**config.mk**
```make
export PLATFORM = ihp-sg13g2
export DESIGN_NAME = instr_sequencer
export DESIGN_NICKNAME = d
export VERILOG_FILES = /design/src/rtl/systolic_pkg.sv /design/src/rtl/instr_fifo.sv /design/src/rtl/instr_sequencer.sv
export SDC_FILE = /design/constraint.sdc
export NUM_CORES = 1
export LEC_CHECK = 0
export ABC_CLOCK_PERIOD_IN_PS = 2200
export BUFFER_PORTS_ARGS = -buffer_cell sg13g2_buf_2
export CAP_MARGIN = 20
export CORE_MARGIN = 20
export CORE_UTILIZATION = 35
export DETAILED_ROUTE_END_ITERATION = 8
export PLACE_DENSITY = 0.53
export SLEW_MARGIN = 0
export SYNTH_ARGS = -nofsm -noshare
export SYNTH_HDL_FRONTEND = slang
export SYNTH_HIERARCHICAL = 1
export SYNTH_SLANG_ARGS = --single-unit
```
**constraint.sdc**
```tcl
create_clock -name clk -period 2.2 [get_ports clk]
set_clock_uncertainty 0.2 [all_clocks]
set_input_delay 0.44 -clock clk [delete_from_list [all_inputs] [get_ports clk]]
set_output_delay 0.44 -clock clk [all_outputs]
set_load 0.05 [all_outputs]
```
**src/rtl/systolic_pkg.sv**
```systemverilog
// systolic_pkg: shared opcodes, instruction field positions and sequencer state encoding
package systolic_pkg;
    localparam int INSTR_W = 64;
    localparam logic [4:0] OP_NONE      = 5'h00;
    localparam logic [4:0] OP_MAC       = 5'h01;
    localparam logic [4:0] OP_SEND_WT   = 5'h02;
    localparam logic [4:0] OP_STORE_OUT = 5'h03;
    localparam logic [4:0] OP_RX_INP    = 5'h04;
    localparam logic [4:0] OP_RX_WT     = 5'h05;
    localparam logic [4:0] OP_TX_OUT    = 5'h06;
    localparam logic [4:0] OP_RST_ACC   = 5'h07;
    localparam logic [4:0] OP_NOP       = 5'h1F;
    localparam int OPC_LSB  = 0;
    localparam int OPC_MSB  = 4;
    localparam int ADDR_LSB = 5;
    localparam int ADDR_MSB = 20;
    localparam int DATA_LSB = 21;
    localparam int DATA_MSB = 52;
    typedef enum logic [1:0] {ST_IDLE, ST_STREAM, ST_STORE, ST_WAIT_TX} seq_state_e;
    function automatic logic op_is_work(input logic [4:0] op);
        return op >= OP_MAC && op <= OP_RST_ACC;
    endfunction
    function automatic logic op_is_illegal(input logic [4:0] op);
        return op > OP_RST_ACC && op < OP_NOP;
    endfunction
endpackage

```
**src/rtl/instr_fifo.sv**
```systemverilog
// instr_fifo: synchronous FIFO with push/pop/flush and occupancy count
//   clk, rst_n (async active-low)
//   push_i/wdata_i : write side, ignored when full or flushing
//   pop_i/rdata_o  : read side, rdata_o shows the head entry combinationally
//   flush_i        : empties the FIFO on the next edge, dropping any push
//   count_o, full_o, empty_o : occupancy status
module instr_fifo #(
    parameter int DEPTH = 8,
    parameter int W     = 64
) (
    input  logic                     clk,
    input  logic                     rst_n,
    input  logic                     push_i,
    input  logic                     pop_i,
    input  logic                     flush_i,
    input  logic [W-1:0]             wdata_i,
    output logic [W-1:0]             rdata_o,
    output logic [$clog2(DEPTH):0]   count_o,
    output logic                     full_o,
    output logic                     empty_o
);
    localparam int AW = $clog2(DEPTH);
    logic [W-1:0]  mem_q [DEPTH];
    logic [AW-1:0] wr_ptr_q, rd_ptr_q;
    logic [AW:0]   count_q;
    logic          do_push, do_pop;

    assign full_o  = count_q == (AW+1)'(DEPTH);
    assign empty_o = count_q == '0;
    assign count_o = count_q;
    assign rdata_o = mem_q[rd_ptr_q];
    assign do_push = push_i && !full_o && !flush_i;
    assign do_pop  = pop_i && !empty_o && !flush_i;

    always_ff @(posedge clk or negedge rst_n) begin
        if (!rst_n) begin
            wr_ptr_q <= '0;
            rd_ptr_q <= '0;
            count_q  <= '0;
        end else if (flush_i) begin
            wr_ptr_q <= '0;
            rd_ptr_q <= '0;
            count_q  <= '0;
        end else begin
            // DEPTH is a power of two, so the pointers wrap naturally
            if (do_push) wr_ptr_q <= wr_ptr_q + AW'(1);
            if (do_pop)  rd_ptr_q <= rd_ptr_q + AW'(1);
            count_q <= count_q + (AW+1)'(do_push) - (AW+1)'(do_pop);
        end
    end

    always_ff @(posedge clk) begin
        if (do_push) mem_q[wr_ptr_q] <= wdata_i;
    end
endmodule

```
**src/rtl/instr_sequencer.sv**
```systemverilog
// instr_sequencer: buffers host instructions and issues legal ones to the decoder, stalling while the array streams or a transmit is pending
//   clk, rst_n (async active-low)
//   in_valid/in_ready/in_instr : host push port (in_ready = FIFO not full)
//   flush                      : clears FIFO, wait state and issue register
//   issue_instr/issue_valid    : registered decoder output, zero when idle
//   tx_done                    : transmit-finished pulse releasing WAIT_TX
//   busy, illegal_op (sticky), fifo_count : status
//   Optional INSTR_SEQ_PERF_EN adds saturating perf_issued/perf_stall counters.
module instr_sequencer
    import systolic_pkg::*;
#(
    parameter int DEPTH         = 8,
    parameter int STREAM_CYCLES = 16,
    parameter int STORE_CYCLES  = 2
) (
    input  logic                   clk,
    input  logic                   rst_n,
    input  logic                   in_valid,
    output logic                   in_ready,
    input  logic [INSTR_W-1:0]     in_instr,
    input  logic                   flush,
    output logic [INSTR_W-1:0]     issue_instr,
    output logic                   issue_valid,
    input  logic                   tx_done,
    output logic                   busy,
    output logic                   illegal_op,
    output logic [$clog2(DEPTH):0] fifo_count
`ifdef INSTR_SEQ_PERF_EN
    ,
    output logic [31:0]            perf_issued,
    output logic [31:0]            perf_stall
`endif
);
    localparam int CW = $clog2((STREAM_CYCLES > STORE_CYCLES ? STREAM_CYCLES : STORE_CYCLES) + 1);

    seq_state_e         state_q, state_d;
    logic [CW-1:0]      cnt_q, cnt_d;
    logic [INSTR_W-1:0] issue_instr_q, issue_instr_d, head;
    logic               issue_valid_q, issue_valid_d;
    logic               illegal_q, illegal_d;
    logic               fifo_full, fifo_empty, pop;
    logic [4:0]         op;

    instr_fifo #(.DEPTH(DEPTH), .W(INSTR_W)) u_fifo (
        .clk    (clk),
        .rst_n  (rst_n),
        .push_i (in_valid),
        .pop_i  (pop),
        .flush_i(flush),
        .wdata_i(in_instr),
        .rdata_o(head),
        .count_o(fifo_count),
        .full_o (fifo_full),
        .empty_o(fifo_empty)
    );

    assign in_ready    = !fifo_full;
    assign op          = head[OPC_MSB:OPC_LSB];
    assign pop         = state_q == ST_IDLE && !fifo_empty && !flush;
    assign busy        = !fifo_empty || state_q != ST_IDLE;
    assign issue_instr = issue_instr_q;
    assign issue_valid = issue_valid_q;
    assign illegal_op  = illegal_q;

    always_comb begin
        state_d       = state_q;
        cnt_d         = cnt_q;
        issue_valid_d = pop && op_is_work(op);
        issue_instr_d = issue_valid_d ? head : '0;
        illegal_d     = illegal_q | (pop && op_is_illegal(op));
        case (state_q)
            ST_IDLE: begin
                if (pop && (op == OP_MAC || op == OP_SEND_WT)) begin
                    state_d = ST_STREAM;
                    cnt_d   = CW'(STREAM_CYCLES - 1);
                end else if (pop && op == OP_STORE_OUT) begin
                    state_d = ST_STORE;
                    cnt_d   = CW'(STORE_CYCLES - 1);
                end else if (pop && op == OP_TX_OUT) begin
                    state_d = ST_WAIT_TX;
                end
            end
            // Leaving at count 1 makes the first IDLE cycle pop, so the next
            // issue lands exactly STREAM/STORE_CYCLES after the blocking one.
            ST_STREAM, ST_STORE: begin
                state_d = cnt_q <= CW'(1) ? ST_IDLE : state_q;
                cnt_d   = cnt_q <= CW'(1) ? '0 : cnt_q - CW'(1);
            end
            // A tx_done coincident with the TX issue belongs to an earlier transfer
            ST_WAIT_TX: state_d = tx_done && !issue_valid_q ? ST_IDLE : ST_WAIT_TX;
        endcase
        if (flush) begin
            state_d       = ST_IDLE;
            cnt_d         = '0;
            issue_valid_d = 1'b0;
            issue_instr_d = '0;
        end
    end

    always_ff @(posedge clk or negedge rst_n) begin
        if (!rst_n) begin
            state_q       <= ST_IDLE;
            cnt_q         <= '0;
            issue_instr_q <= '0;
            issue_valid_q <= 1'b0;
            illegal_q     <= 1'b0;
        end else begin
            state_q       <= state_d;
            cnt_q         <= cnt_d;
            issue_instr_q <= issue_instr_d;
            issue_valid_q <= issue_valid_d;
            illegal_q     <= illegal_d;
        end
    end

`ifdef INSTR_SEQ_PERF_EN
    logic [31:0] perf_issued_q, perf_stall_q;
    assign perf_issued = perf_issued_q;
    assign perf_stall  = perf_stall_q;
    always_ff @(posedge clk or negedge rst_n) begin
        if (!rst_n) begin
            perf_issued_q <= '0;
            perf_stall_q  <= '0;
        end else begin
            if (issue_valid_q && perf_issued_q != '1) perf_issued_q <= perf_issued_q + 32'd1;
            if (!fifo_empty && state_q != ST_IDLE && perf_stall_q != '1) perf_stall_q <= perf_stall_q + 32'd1;
        end
    end
`endif
endmodule
```
# Word-level counts from Yosys, hierarchy flattened

Memory sizes are Yosys's and may differ from the RTL's.
Index checks and enable logic that the tools add are counted.

Shift-type cells: 0
Eq/ne operators: 11
Multiply operators: 0
Bitwise logic cells: 1
Reduce and logical (&&, ||, !) cells: 29
Multiplexer cells: 22
Divide/modulo/power cells: 0
Magnitude comparators: 5
Add/subtract/negate cells: 5

Operators by type and width:

| operator                                               | count |
|---|---|
| two-way mux 64 bit                                     | 2 |
| two-way mux 5 bit                                      | 4 |
| logical AND 1 bit                                      | 14 |
| two-way mux 2 bit                                      | 6 |
| two-way mux 3 bit                                      | 4 |
| == test 5 x 2 -> 1 bit (second input constant)         | 2 |
| one-hot mux 5 bit (2 select lines)                     | 1 |
| adder 3 x 1 -> 3 bit (second input constant)           | 2 |
| one-hot mux 2 bit (3 select lines)                     | 1 |
| nonzero test 2 bit                                     | 3 |
| == test 5 x 1 -> 1 bit (second input constant)         | 1 |
| == test 5 x 3 -> 1 bit (second input constant)         | 1 |
| >= comparator 5 x 1 -> 1 bit (second input constant)   | 1 |
| > comparator 5 x 3 -> 1 bit (second input constant)    | 1 |
| <= comparator 5 x 1 -> 1 bit (second input constant)   | 1 |
| <= comparator 5 x 3 -> 1 bit (second input constant)   | 1 |
| < comparator 5 bit (second input constant)             | 1 |
| inequality test 5 x 2 -> 1 bit (second input constant) | 1 |
| subtractor 5 x 1 -> 5 bit (second input constant)      | 1 |
| adder 4 x 1 -> 4 bit                                   | 1 |
| == test 2 bit (second input constant)                  | 2 |
| == test 4 bit (second input constant)                  | 1 |
| zero test 1 bit                                        | 4 |
| zero test 4 bit                                        | 1 |
| other kinds (12)                                       | 16 |

Bits of input ports: 69
Bits in writable memories: 512
Latch bits: 0
Output and inout bits: 72
Memories kept: 1
Logic and storage cells: 82
Bits in read-only memories: 0
Register bits after elaboration: 83

Memory list:

| name         | words | width | read ports | clocked after Yosys merged registers in | write ports | RTL line         | RTL |
|---|---|---|---|---|---|---|---|
| u_fifo.mem_q | 8     | 64    | 1          | 0                                       | 1           | instr_fifo.sv:23 | `logic [W-1:0] mem_q [DEPTH];` |

# Longest topological paths before layout

Gate-level depths: netlist of the first run.

Depth after elaboration: 10
Gate-level depth with buffers: 11
Mapped depth without buffers: 8

# Cells and area by module

Netlist of the first run, hierarchy kept.

Modules (own cells, without submodules):

| module          | times used | sequential area each (um^2) | cells an instance | area each (um^2) |
|---|---|---|---|---|
| instr_fifo      | 1          | 25572.2                     | 1469              | 44333.0 |
| instr_sequencer | 1          | 3478.2                      | 202               | 4732.0 |

# Worst setup path after synthesis of the first run

No wires, ideal clock.

Path type: register to register
Start: register u_fifo.rd_ptr_q[2]
End: register state_q[0]
Stages on the path, launching flop included: 10
Data arrival time: 1532 ps
Data required time: 1882 ps
Path slack: 349 ps
Library setup time: 118 ps
Buffers on the path: 2
Clock period less this slack: 1851 ps
Path through: dfrbpq_1 -> buf_2 -> buf_2 -> mux4_1 -> mux2_1 -> or4_1 -> o21ai_1 -> a21o_1 -> a21oi_1 -> mux2_1

Word-level cells in the longest chain between the ends: 7
Elaborated cells between the ends (all ways): 15
Those cells by class: eq/ne (5); mux (4); reduce/logical (5); memory (1)

RTL lines:

| what                                                          | RTL line                                     | RTL |
|---|---|---|
| from (decl)                                                   | instr_fifo.sv:24                             | `logic [AW-1:0] wr_ptr_q, rd_ptr_q;` |
| from (signal assigned)                                        | instr_fifo.sv:47                             | `if (do_pop) rd_ptr_q <= rd_ptr_q + AW'(1);` |
| memory (8 x 64 bit) (*)                                       | n/a                                          |  |
| net head[2]                                                   | instr_sequencer.sv:38                        | `logic [INSTR_W-1:0] issue_instr_q, issue_instr_d, head;` |
| == test 5 x 2 -> 1 bit (tied with other cells)                | instr_sequencer.sv:76                        | `end else if (pop && op == OP_STORE_OUT) begin` |
| logical AND 1 bit / logical OR 1 bit (equally long branches)  | instr_sequencer.sv:76, instr_sequencer.sv:73 |  |
| two-way mux 2 bit / logical AND 1 bit (equally long branches) | instr_sequencer.sv:76, instr_sequencer.sv:73 |  |
| two-way mux 2 bit                                             | instr_sequencer.sv:73                        | `if (pop && (op == OP_MAC \|\| op == OP_SEND_WT)) begin` |
| one-hot mux 2 bit (3 select lines)                            | instr_sequencer.sv:71                        | `case (state_q)` |
| two-way mux 2 bit                                             | instr_sequencer.sv:92                        | `if (flush) begin` |
| to (signal assigned)                                          | instr_sequencer.sv:108                       | `state_q <= state_d;` |
| to (decl)                                                     | instr_sequencer.sv:36                        | `seq_state_e state_q, state_d;` |

The timed path passes the listed nets; every way through them passes the cells marked *.
A chain may end at the register's enable or synchronous reset.

# Worst setup path after layout of the first run

Start: register u_fifo.rd_ptr_q[0]
End: register issue_instr_q[9] (netlist: issue_instr[9])

Word-level cells in the longest chain between the ends: 6
Elaborated cells between the ends (all ways): 7
Those cells by class: order compare (2); mux (2); reduce/logical (2); memory (1)

RTL lines:

| what                                                                                | RTL line               | RTL |
|---|---|---|
| memory (8 x 64 bit) (*)                                                             | n/a                    |  |
| net head[4]                                                                         | instr_sequencer.sv:38  |  |
| >= comparator 5 x 1 -> 1 bit / <= comparator 5 x 3 -> 1 bit (equally long branches) | systolic_pkg.sv:21     | `return op >= OP_MAC && op <= OP_RST_ACC;` |
| logical AND 1 bit (*)                                                               | systolic_pkg.sv:21     |  |
| logical AND 1 bit (*)                                                               | instr_sequencer.sv:68  | `issue_valid_d = pop && op_is_work(op);` |
| two-way mux 64 bit (*)                                                              | instr_sequencer.sv:69  | `issue_instr_d = issue_valid_d ? head : '0;` |
| two-way mux 64 bit (*)                                                              | instr_sequencer.sv:92  |  |
| net issue_instr_d[9]                                                                | instr_sequencer.sv:38  |  |
| to (signal assigned)                                                                | instr_sequencer.sv:110 | `issue_instr_q <= issue_instr_d;` |
| to (decl)                                                                           | instr_sequencer.sv:38  |  |

Marks and branches as above.

==> results.cfg, run 1 <==
[grt]
grt_overflow = 0
track_usage = 0.0672
grt_max_degree = 17
grt_pass1_vias = 16631
grt_pass1_wl_um = 132000
antenna_found_initial = 1

[finish]
layout_common_cells = dfrbpq_1 (592), mux2_1 (576), tiehi (512), buf_2 (183), buf_1 (135)
final_nets = 2497
final_common_cell = dfrbpq_1
drive_gt1_frac = 0.127
seqCellArea_um2 = 29100
filler_cell_count = 7913
multiInputGateArea_um2 = 17100
syn2layout_area_growth_pct = 16.9
design_area_um2 = 57300

[hold_path]
min_path_type = reg -> reg

[worst_setup_path]
critPathTopFamily = buffers and inverters
start_kind = flip-flop
worstPathCellList = buf_4, mux4_1, mux2_1, or2_1, nor3_2, buf_8, buf_8, buf_1, and2_1
critPathMaxFanout = 8
cp.arrival_ns = 2.06
end_kind = flip-flop
required_ns = 2.22
worstSetupPathType = reg -> reg
crit_path_frequent_cell = buf_8
cp_num_buf_inv = 4
slowest_stage = dfrbpq_1
max_stage_delay_ns = 0.27

[route]
wl_metal3_um = 40800
via_count = 14397
wirelength_um = 88100
top_layer = Metal5
wl_per_cell_um = 36.2
drc = 0
postRouteAntennaNets = 0
dr.pass1.iters = 4
drtIter0Drc = 547
dr_wl_metal4_um = 746
metal2Wirelength_um = 46600
viasPerCell = 5.91

[power_and_ir_drop]
p_comb_frac = 0.081
irDropWorstVdd_mv = 15.7
p_leak_nw = 5480
switchingPower_w = 0.00467
clkPwrFrac = 0.336
p_sw_frac = 0.161
seqPwrFrac = 0.583
intPower_w = 0.0243
p_per_area_nw_per_um2 = 506
power.total_w = 0.0290

[clock_network]
cts_max_path_buffers = 3
postCtsSetupRepairBufs = 0
htree_levels = 4
path_clk_slew_ns = 0.02
cts_tree = built
cts_buffers = 92
cts.sinks = 593
clock_latency_ns = 0.34
cts_root_buffer = buf_16

[logic_synthesis]
syn_area_um2 = 49100
ys_types = 41
syn_area_per_cell_um2 = 29.4
synth-seq-area-share = 0.592
syn_inst = 1671
yosysWarnings = 4
synth-main-ff-cell = dfrbpq_1
ys_ff_latch = 593

[floorplanning]
dieArea_um2 = 172000
start_util = 0.354
die_h_um = 414
fp.coreArea_um2 = 139000
fp-row-count = 98
io_pins = 141
tapCellCount = 0
fp.dieW_um = 414

[run]
cap_viol_max_count = 0

[outcome]
violations = fanout limit
status = finished, violations left

[placed_design]
dp_hpwl_um = 64000
postPlaceCellArea_um2 = 52900
place_congestion = 0.486
port_buffers = 138

[sta]
drv_fanout = 1
period_minus_slack_ns = 2.05
fmax_ghz = 0.488
finalSetupViolations = 0
hold_viol_final = 0
fin_hold_ws_ns = 0.0758
rsz0062_at_grt = false
finalSetupTns_ns = 0
maxSlewHeadroom = 0.820
tightest_slew_ns = 0.452
drv_slew = 0
fin_crit_sh = 0.931
==> layout make-up <==
class                           count  share of cell area
Timing Repair Buffer              332              0.0509
Tie cell                          514              0.0651
Inverter                            9            0.000854
Multi-Input combinational cell    886               0.299
Antenna cell                        1           0.0000949
Clock buffer                       98              0.0775
Clock inverter                      1           0.0000949
Sequential cell                   593               0.507
==> synth_stat cells, types with 5 or more instances <==
library cell	count	share of area
nand3_1	8	0.0015
buf_16	20	0.018
nor3_1	7	0.0013
mux4_1	128	0.099
nor2b_1	6	0.0011
a21oi_1	11	0.0020
buf_8	41	0.020
nand2b_1	6	0.0011
mux2_1	576	0.21
buf_1	88	0.013
and2_1	65	0.012
dfrbpq_1	593	0.59
nor2_1	14	0.0021
o21ai_1	11	0.0020
or2_1	5	0.00092
nand2_1	13	0.0019
buf_2	28	0.0052
inv_1	9	0.0010
==> power groups by stage <==
stage / Clock, W / Combinational, W / Sequential (W)
floorplan: 0 / 0.00188 / 0.0169
global placement: 0 / 0.00230 / 0.0170
detailed placement: 0 / 0.00233 / 0.0170
CTS: 0.00989 / 0.00236 / 0.0169
global route: 0.0103 / 0.00256 / 0.0170
finish: 0.00975 / 0.00234 / 0.0169
==> repair_timing <==
action / CTS / global route
gates resized for setup: 1 / 1
setup endpoints to repair: 24 / 15
hold endpoints to repair: 0 / 0
hold buffers: 0 / 0
pin swaps: 0 / 0
==> worst register-to-register path, stage delays in order (launching register included) <==
cell and delay, ns:
dfrbpq_1 0.27, buf_4 0.18, mux4_1 0.15, mux2_1 0.17
or2_1 0.19, nor3_2 0.23, buf_8 0.18, buf_8 0.10
buf_1 0.14, and2_1 0.12
==> cell families (layout without fill, tap and decap cells) <==
family / count (synthesis) / in the layout / synth area share
AO/OA/AOI/OAI: 30 / 30 / 0.00632
XOR/XNOR: 6 / 6 / 0.00178
buffers and inverters: 190 / 440 / 0.0586
flip-flops: 593 / 593 / 0.592
multiplexers: 708 / 708 / 0.314
other: 2 / 515 / 0.000296
AND/OR/NAND/NOR: 142 / 142 / 0.0269
==> per-layer routing <==
layer	track usage	up-vias
Metal5	0	-
Metal4	0.00100	2
Metal3	0.114	90
Metal2	0.158	6641
Metal1	-	7664
==> metrics by stage <==
stage / worst slack (ns) / cells / util
after global placement: -0.0364 / 2334 / 0.382
after detailed placement: -0.0854 / 2334 / 0.382
after floorplan: 0.349 / 2183 / -
final: 0.153 / 2434 / 0.414
after CTS: 0.0739 / 2433 / 0.414
after global routing: 0.0378 / 2434 / 0.414
==> worst paths after layout <==
| path | from | end | slack (ns) | depth (start not counted) |
|---|---|---|---|---|
| min in group asynchronous | rst_n | issue_instr[46] | 0.34 | 1 |
| setup / recovery | u_fifo/rd_ptr_q[0] | issue_instr[9] | 0.15 | 9 |
| max in group asynchronous | rst_n | state_q[1] | 1.03 | 3 |
| setup reg to reg | u_fifo/rd_ptr_q[0] | issue_instr[9] | 0.15 | 9 |
| hold / removal | cnt_q[4] | cnt_q[4] | 0.08 | 2 |
| hold reg to reg | cnt_q[4] | cnt_q[4] | 0.08 | 2 |
==> registers in the layout, summed over array words and instances, names as in the netlist <==
signal / flops
u_fifo/mem_q: 512
issue_instr: 62
cnt_q: 5
u_fifo/count_o: 4
u_fifo/rd_ptr_q: 3
u_fifo/wr_ptr_q: 3
state_q: 2
illegal_op: 1
issue_valid: 1
No activity file was read; power rests on OpenSTA's default activity.
==> run 2: changes to the inputs <==
ABC_AREA = 1   (was unset)
CTS_CLUSTER_DIAMETER = 40   (was unset)
==> run 2 against run 1 <==
- global-route usage up 0.86 points
- routed wire length up 17%
- critical path depth up 6
- combinational power up 110%
- clock power up 94%
- the run still ends with fanout limit unresolved
- register-to-register slack better by 0.07 ns
- sequential power up 14%
- design area up 15%
- maximum frequency up 3.5%
- critical endpoint is now issue_instr[24]
- count of clock-buffer cells in the layout up 123
==> results.cfg, run 2 <==
[sta]
hold_viol_final = 0
fmax_ghz = 0.505
setup_slack_ns = 0.221
drv_fanout = 1
finalSetupTns_ns = 0
maxSlewHeadroom = 0.856
fin_crit_sh = 0.899
period_minus_slack_ns = 1.98
rsz0062_at_grt = false
fin_hold_ws_ns = 0.0710
finalSetupViolations = 0
drv_slew = 0
tightest_slew_ns = 0.361

[finish]
filler_cell_count = 8430
syn2layout_area_growth_pct = 30.9
final_common_cell = o21ai_1
largest_reg_flops = 512
drive_gt1_frac = 0.133
seqCellArea_um2 = 29100
top_register = u_fifo/mem_q
layout_common_cells = o21ai_1 (671), dfrbpq_1 (593), nand2_1 (581), tiehi (512), buf_1 (270)
n_antenna_cell = 0
final_cells = 4121
final_nets = 4086
multiInputGateArea_um2 = 17400

[logic_synthesis]
ys_ff_latch = 593
syn_inst = 3027
synth-seq-area-share = 0.578
synth.top_cells.by_area = dfrbpq_1 (58%), o21ai_1 (12%), nand2_1 (8.4%)
synth_largest_area_cell = dfrbpq_1
syn_area_per_cell_um2 = 16.6
synth_top_area_share = 0.578
synth-main-ff-cell = dfrbpq_1
synthMuxAreaShare = 0.000361
yosysWarnings = 4
synth-simple-area-share = 0.190
synth.most_common_cell = o21ai_1
syn_area_um2 = 50200
synthTopCellsByCount = o21ai_1 (671), dfrbpq_1 (593), nand2_1 (581), nand2b_1 (243), inv_1 (209)
synth_comb_area_leader = simple AND/OR/NAND/NOR gates
synth_xor_area_frac = 0.000867
synth_compound_area_frac = 0.155
ys_types = 31

[outcome]
status = finished, violations left
violations = fanout limit

[grt]
grt_pass1_wl_um = 159000
grt_max_degree = 17
metal4_usage = 0.000189
antenna_found_initial = 0
track_usage = 0.0758
grt_pass1_vias = 23142
grt_use_metal3 = 0.134
grt.busiest_layer = Metal2
grt_overflow = 0
grtUsagemetal2 = 0.173

[run]
cap_viol_max_count = 0

[power_and_ir_drop]
p_per_area_nw_per_um2 = 653
p_leak_nw = 5180
irDropWorstVdd_mv = 15.4

[hold_path]
hold_depth = 2
holdCritStartpoint = cnt_q[4]
min_path_type = reg -> reg
worstHoldEndpoint = cnt_q[4]

[worst_setup_path]
r2r-start = u_fifo/rd_ptr_q[0]
r2r_slack_ns = 0.22
cp.arrival_ns = 2.06
start_kind = flip-flop
worstSetupPathType = reg -> reg
required_ns = 2.28
r2r-end = issue_instr[24]
ff2ff_path_depth = 15
end_kind = flip-flop
critPathMaxFanout = 8

[clock_network]
cts_root_buffer = buf_16
path_clk_slew_ns = 0.02
clock_latency_ns = 0.40
cts.sinks = 593
htree_levels = 5
hold_buffers = 0
cts_buffers = 186
cts_tree = built
cts_max_path_buffers = 4

[placed_design]
dp_hpwl_um = 76400
port_buffers = 138
placed_cells = 3825
place_congestion = 0.482
dp_slack_ns = -0.109

[floorplanning]
die_h_um = 419
dieArea_um2 = 175000
start_util = 0.355
tapCellCount = 0
fp-row-count = 99
io_pins = 141
fp.dieW_um = 419
fp.coreArea_um2 = 142000

[route]
via_count = 21925
wl_per_cell_um = 25.0
drtIter0Drc = 824
postRouteAntennaNets = 0
drc = 0
wirelength_um = 103000
viasPerCell = 5.32
dr.pass1.iters = 5
[run 2: cells by family after synthesis]
family	after synthesis
other	2
AO/OA/AOI/OAI	855
multiplexers	1
buffers and inverters	430
AND/OR/NAND/NOR	1143
XOR/XNOR	3
flip-flops	593
[run 2: layout make-up]
class / count / share of cell area
Multi-Input combinational cell: 2002 / 0.265
Tie cell: 514 / 0.0567
Inverter: 213 / 0.0178
Clock inverter: 71 / 0.00745
Clock buffer: 221 / 0.144
Sequential cell: 593 / 0.442
Timing Repair Buffer: 507 / 0.0672
[run 2: per-stage QoR]
stage          area, µm²   util  total power, W
2_1_floorplan      54000      -          0.0228
6_report           65800  0.464          0.0430
5_1_grt            65800  0.464          0.0446
3_3_place_gp       55700  0.393          0.0242
3_5_place_dp       55700  0.393          0.0242
4_1_cts            65700  0.464          0.0432
[run 2: metal layers]
metal,vias up,wire length [µm]
Metal1,12002,-
Metal2,9788,53700
Metal3,135,48500
Metal4,0,662
Metal5,-,0
[run 2: how the worst max path moves through the flow]
stage                 endpoint  depth (start not counted)  slack, ns          startpoint
2_1_floorplan  issue_instr[10]                         17       0.45  u_fifo/rd_ptr_q[0]
3_3_place_gp   issue_instr[32]                         13      -0.07  u_fifo/rd_ptr_q[2]
3_5_place_dp   issue_instr[32]                         13      -0.11  u_fifo/rd_ptr_q[2]
4_1_cts        issue_instr[34]                         14        0.1  u_fifo/rd_ptr_q[2]
5_1_grt        issue_instr[36]                         15      0.006  u_fifo/rd_ptr_q[2]
6_report       issue_instr[24]                         15       0.22  u_fifo/rd_ptr_q[0]
[run 2: repair_timing]
item	CTS	global route
endpoints found under the setup margin	34	40
pin swaps	1	0
setup buffers	2	2
resized for setup	0	4
[run 2: critical path: stages (launching register included)]
cell and delay [ns]:
dfrbpq_1 0.19, inv_2 0.09, buf_2 0.14, buf_1 0.12
a21oi_1 0.05, o21ai_1 0.05, a21oi_1 0.07, nand3b_1 0.13
inv_1 0.06, nand2_1 0.09, o21ai_1 0.14, buf_2 0.12
buf_2 0.13, buf_8 0.12, buf_4 0.12, nor2b_1 0.04
[run 2: power breakdown]
group	switching (W)	internal, W	total [W]
combinational	0.00272	0.00224	0.00497
sequential	0.000859	0.0183	0.0192
clock	0.00492	0.0139	0.0189
==> run 3: changes to the inputs <==
BUFFER_PORTS_ARGS = unset   (was -buffer_cell sg13g2_buf_2)
CTS_BUF_LIST = sg13g2_buf_8   (was unset)
DONT_BUFFER_PORTS = 1   (was unset)
PLACE_DENSITY = 0.52   (was 0.53)
==> run 3 against run 2 <==
- the run ends with hold timing, fanout limit unresolved
- sequential power barely moved
- power shrank 17%
- global-route usage hardly changed
- setup slack got worse by 0.080 ns
- first-iteration DRC count fell by 15%
- sequential share of layout area up 3.5 points
- largest power group unchanged
- routed wire length grew 0.53%
- combinational power down 6.2%
- utilization fell by 3.4 points
==> results.cfg, run 3 (same netlist as run 2, synthesis figures left out) <==
[power_and_ir_drop]
p_leak_nw = 5350
power.total_w = 0.0356
p_per_area_nw_per_um2 = 585
irDropWorstVdd_mv = 13.1

[finish]
final_common_cell = o21ai_1
final_cells = 4016
final_nets = 3975
layout_common_cells = o21ai_1 (671), dfrbpq_1 (593), nand2_1 (580), tiehi (512), buf_1 (278)
drive_gt1_frac = 0.0989
finish.utilization = 0.430
top_register = u_fifo/mem_q
syn2layout_area_growth_pct = 21.3
n_antenna_cell = 0
largest_reg_flops = 512

[route]
via_count = 21540
dr_wl_metal4_um = 1190
metal2Wirelength_um = 52700
wirelength_um = 103000
wl_metal3_um = 49500
postRouteAntennaNets = 0
drtIter0Drc = 703
top_layer = Metal4
drc = 0
viasPerCell = 5.36
wl_per_cell_um = 25.8
dr.pass1.iters = 5

[floorplanning]
fp.coreArea_um2 = 142000
dieArea_um2 = 175000
fp-row-count = 99
start_util = 0.355
fp.dieW_um = 419
io_pins = 141
tapCellCount = 0
die_h_um = 419

[grt]
track_usage = 0.0757
grt_max_degree = 64
grt_pass1_vias = 22395
grt_overflow = 0
antenna_found_initial = 0
grt_pass1_wl_um = 157000

[clock_network]
cts_tree = built
htree_levels = 5
clock_latency_ns = 0.45
cts_buffers = 192
cts_max_path_buffers = 4
cts.sinks = 593
path_clk_slew_ns = 0.03
cts_root_buffer = buf_8

[sta]
fin_hold_ws_ns = -0.0630
fmax_ghz = 0.486
period_minus_slack_ns = 2.06
tightest_slew_ns = 0.357
finalSetupViolations = 0
drv_fanout = 1
hold_viol_final = 50
finalSetupTns_ns = 0
fin_crit_sh = 0.936
drv_slew = 0
maxSlewHeadroom = 0.858

[placed_design]
place_congestion = 0.480
dp_hpwl_um = 74700
placed_cells = 3668
port_buffers = 0

[worst_setup_path]
worstPathCellList = buf_2, buf_4, nand2b_1, nand3_1, a21oi_1, nand3b_1, buf_1, buf_1, buf_1, buf_1, nor3_2, nand2_2, nor2_2, nor2_2, nand2_2, nand2_2, nand2_1, nand2_1
slowest_stage = nand3b_1
cp.arrival_ns = 2.18
required_ns = 2.32
end_kind = flip-flop
max_stage_delay_ns = 0.20
worstSetupPathType = reg -> reg
critPathTopFamily = simple AND/OR/NAND/NOR gates
cp_num_buf_inv = 6
start_kind = flip-flop
critPathMaxFanout = 8
crit_path_frequent_cell = buf_1

[run]
cap_viol_max_count = 0

[hold_path]
min_path_type = in -> async

[outcome]
violations = hold timing, fanout limit
status = finished, violations left
run 3: changes by cell type in the layout (fill, tap and decap cells not counted), moves of 8 or more:
| cell | previous run | this run |
|---|---|---|
| inv_1 | 238 | 246 |
| buf_2 | 202 | 33 |
| buf_1 | 270 | 278 |
| buf_4 | 22 | 36 |
| buf_8 | 37 | 241 |
| buf_16 | 197 | 1 |
| dlygate4sd3_1 | 0 | 31 |
run 3: repair_timing:
action                                 4_1_cts  5_1_grt
resized for setup                            0        9
setup buffers                                0       11
setup endpoints to repair                    0       30
endpoints found under the hold margin       40      125
hold buffers                                11       20
run 3: cell type report:
type                    instances  area (µm²)
tie cells                     514        3730
clock buffers                 230        5430
repair buffers                390        3650
multi-input cells            2002       17400
clock inverters                74         506
fillers                      8747       80800
flip-flops and latches        593       29100
inverters                     213        1170
run 3: final timing paths:
kind	startpoint	end	slack, ns	depth (start not counted)
worst min register to register	cnt_q[4]	cnt_q[4]	0.07	2
min in group clk	in_instr[25]	u_fifo/mem_q[5][25]	0.06	2
worst min-delay path	rst_n	issue_instr[7]	-0.06	0
worst max-delay path	u_fifo/rd_ptr_q[2]	state_q[1]	0.14	18
max in group asynchronous	rst_n	issue_instr[15]	1.12	2
worst max register to register	u_fifo/rd_ptr_q[2]	state_q[1]	0.14	18
run 3: power by group:
part           internal [W]  switching [W]
clock network       0.00780        0.00390
registers            0.0183        0.00100
logic               0.00218        0.00248
run 3: stage by stage:
| stage | cell area (µm²) | setup WS (ns) |
|---|---|---|
| 3_3_place_gp | 54400 | 0.145 |
| 4_1_cts | 60500 | 0.0957 |
| 3_5_place_dp | 54400 | 0.0961 |
| 6_report | 60900 | 0.141 |
| 2_1_floorplan | 54000 | 0.448 |
| 5_1_grt | 60900 | -0.0103 |
run 3: layer usage:
layer	GRT usage	vias up
Metal5	0	-
Metal2	0.170	9589
Metal4	0.00125	0
Metal1	-	11788
Metal3	0.134	163
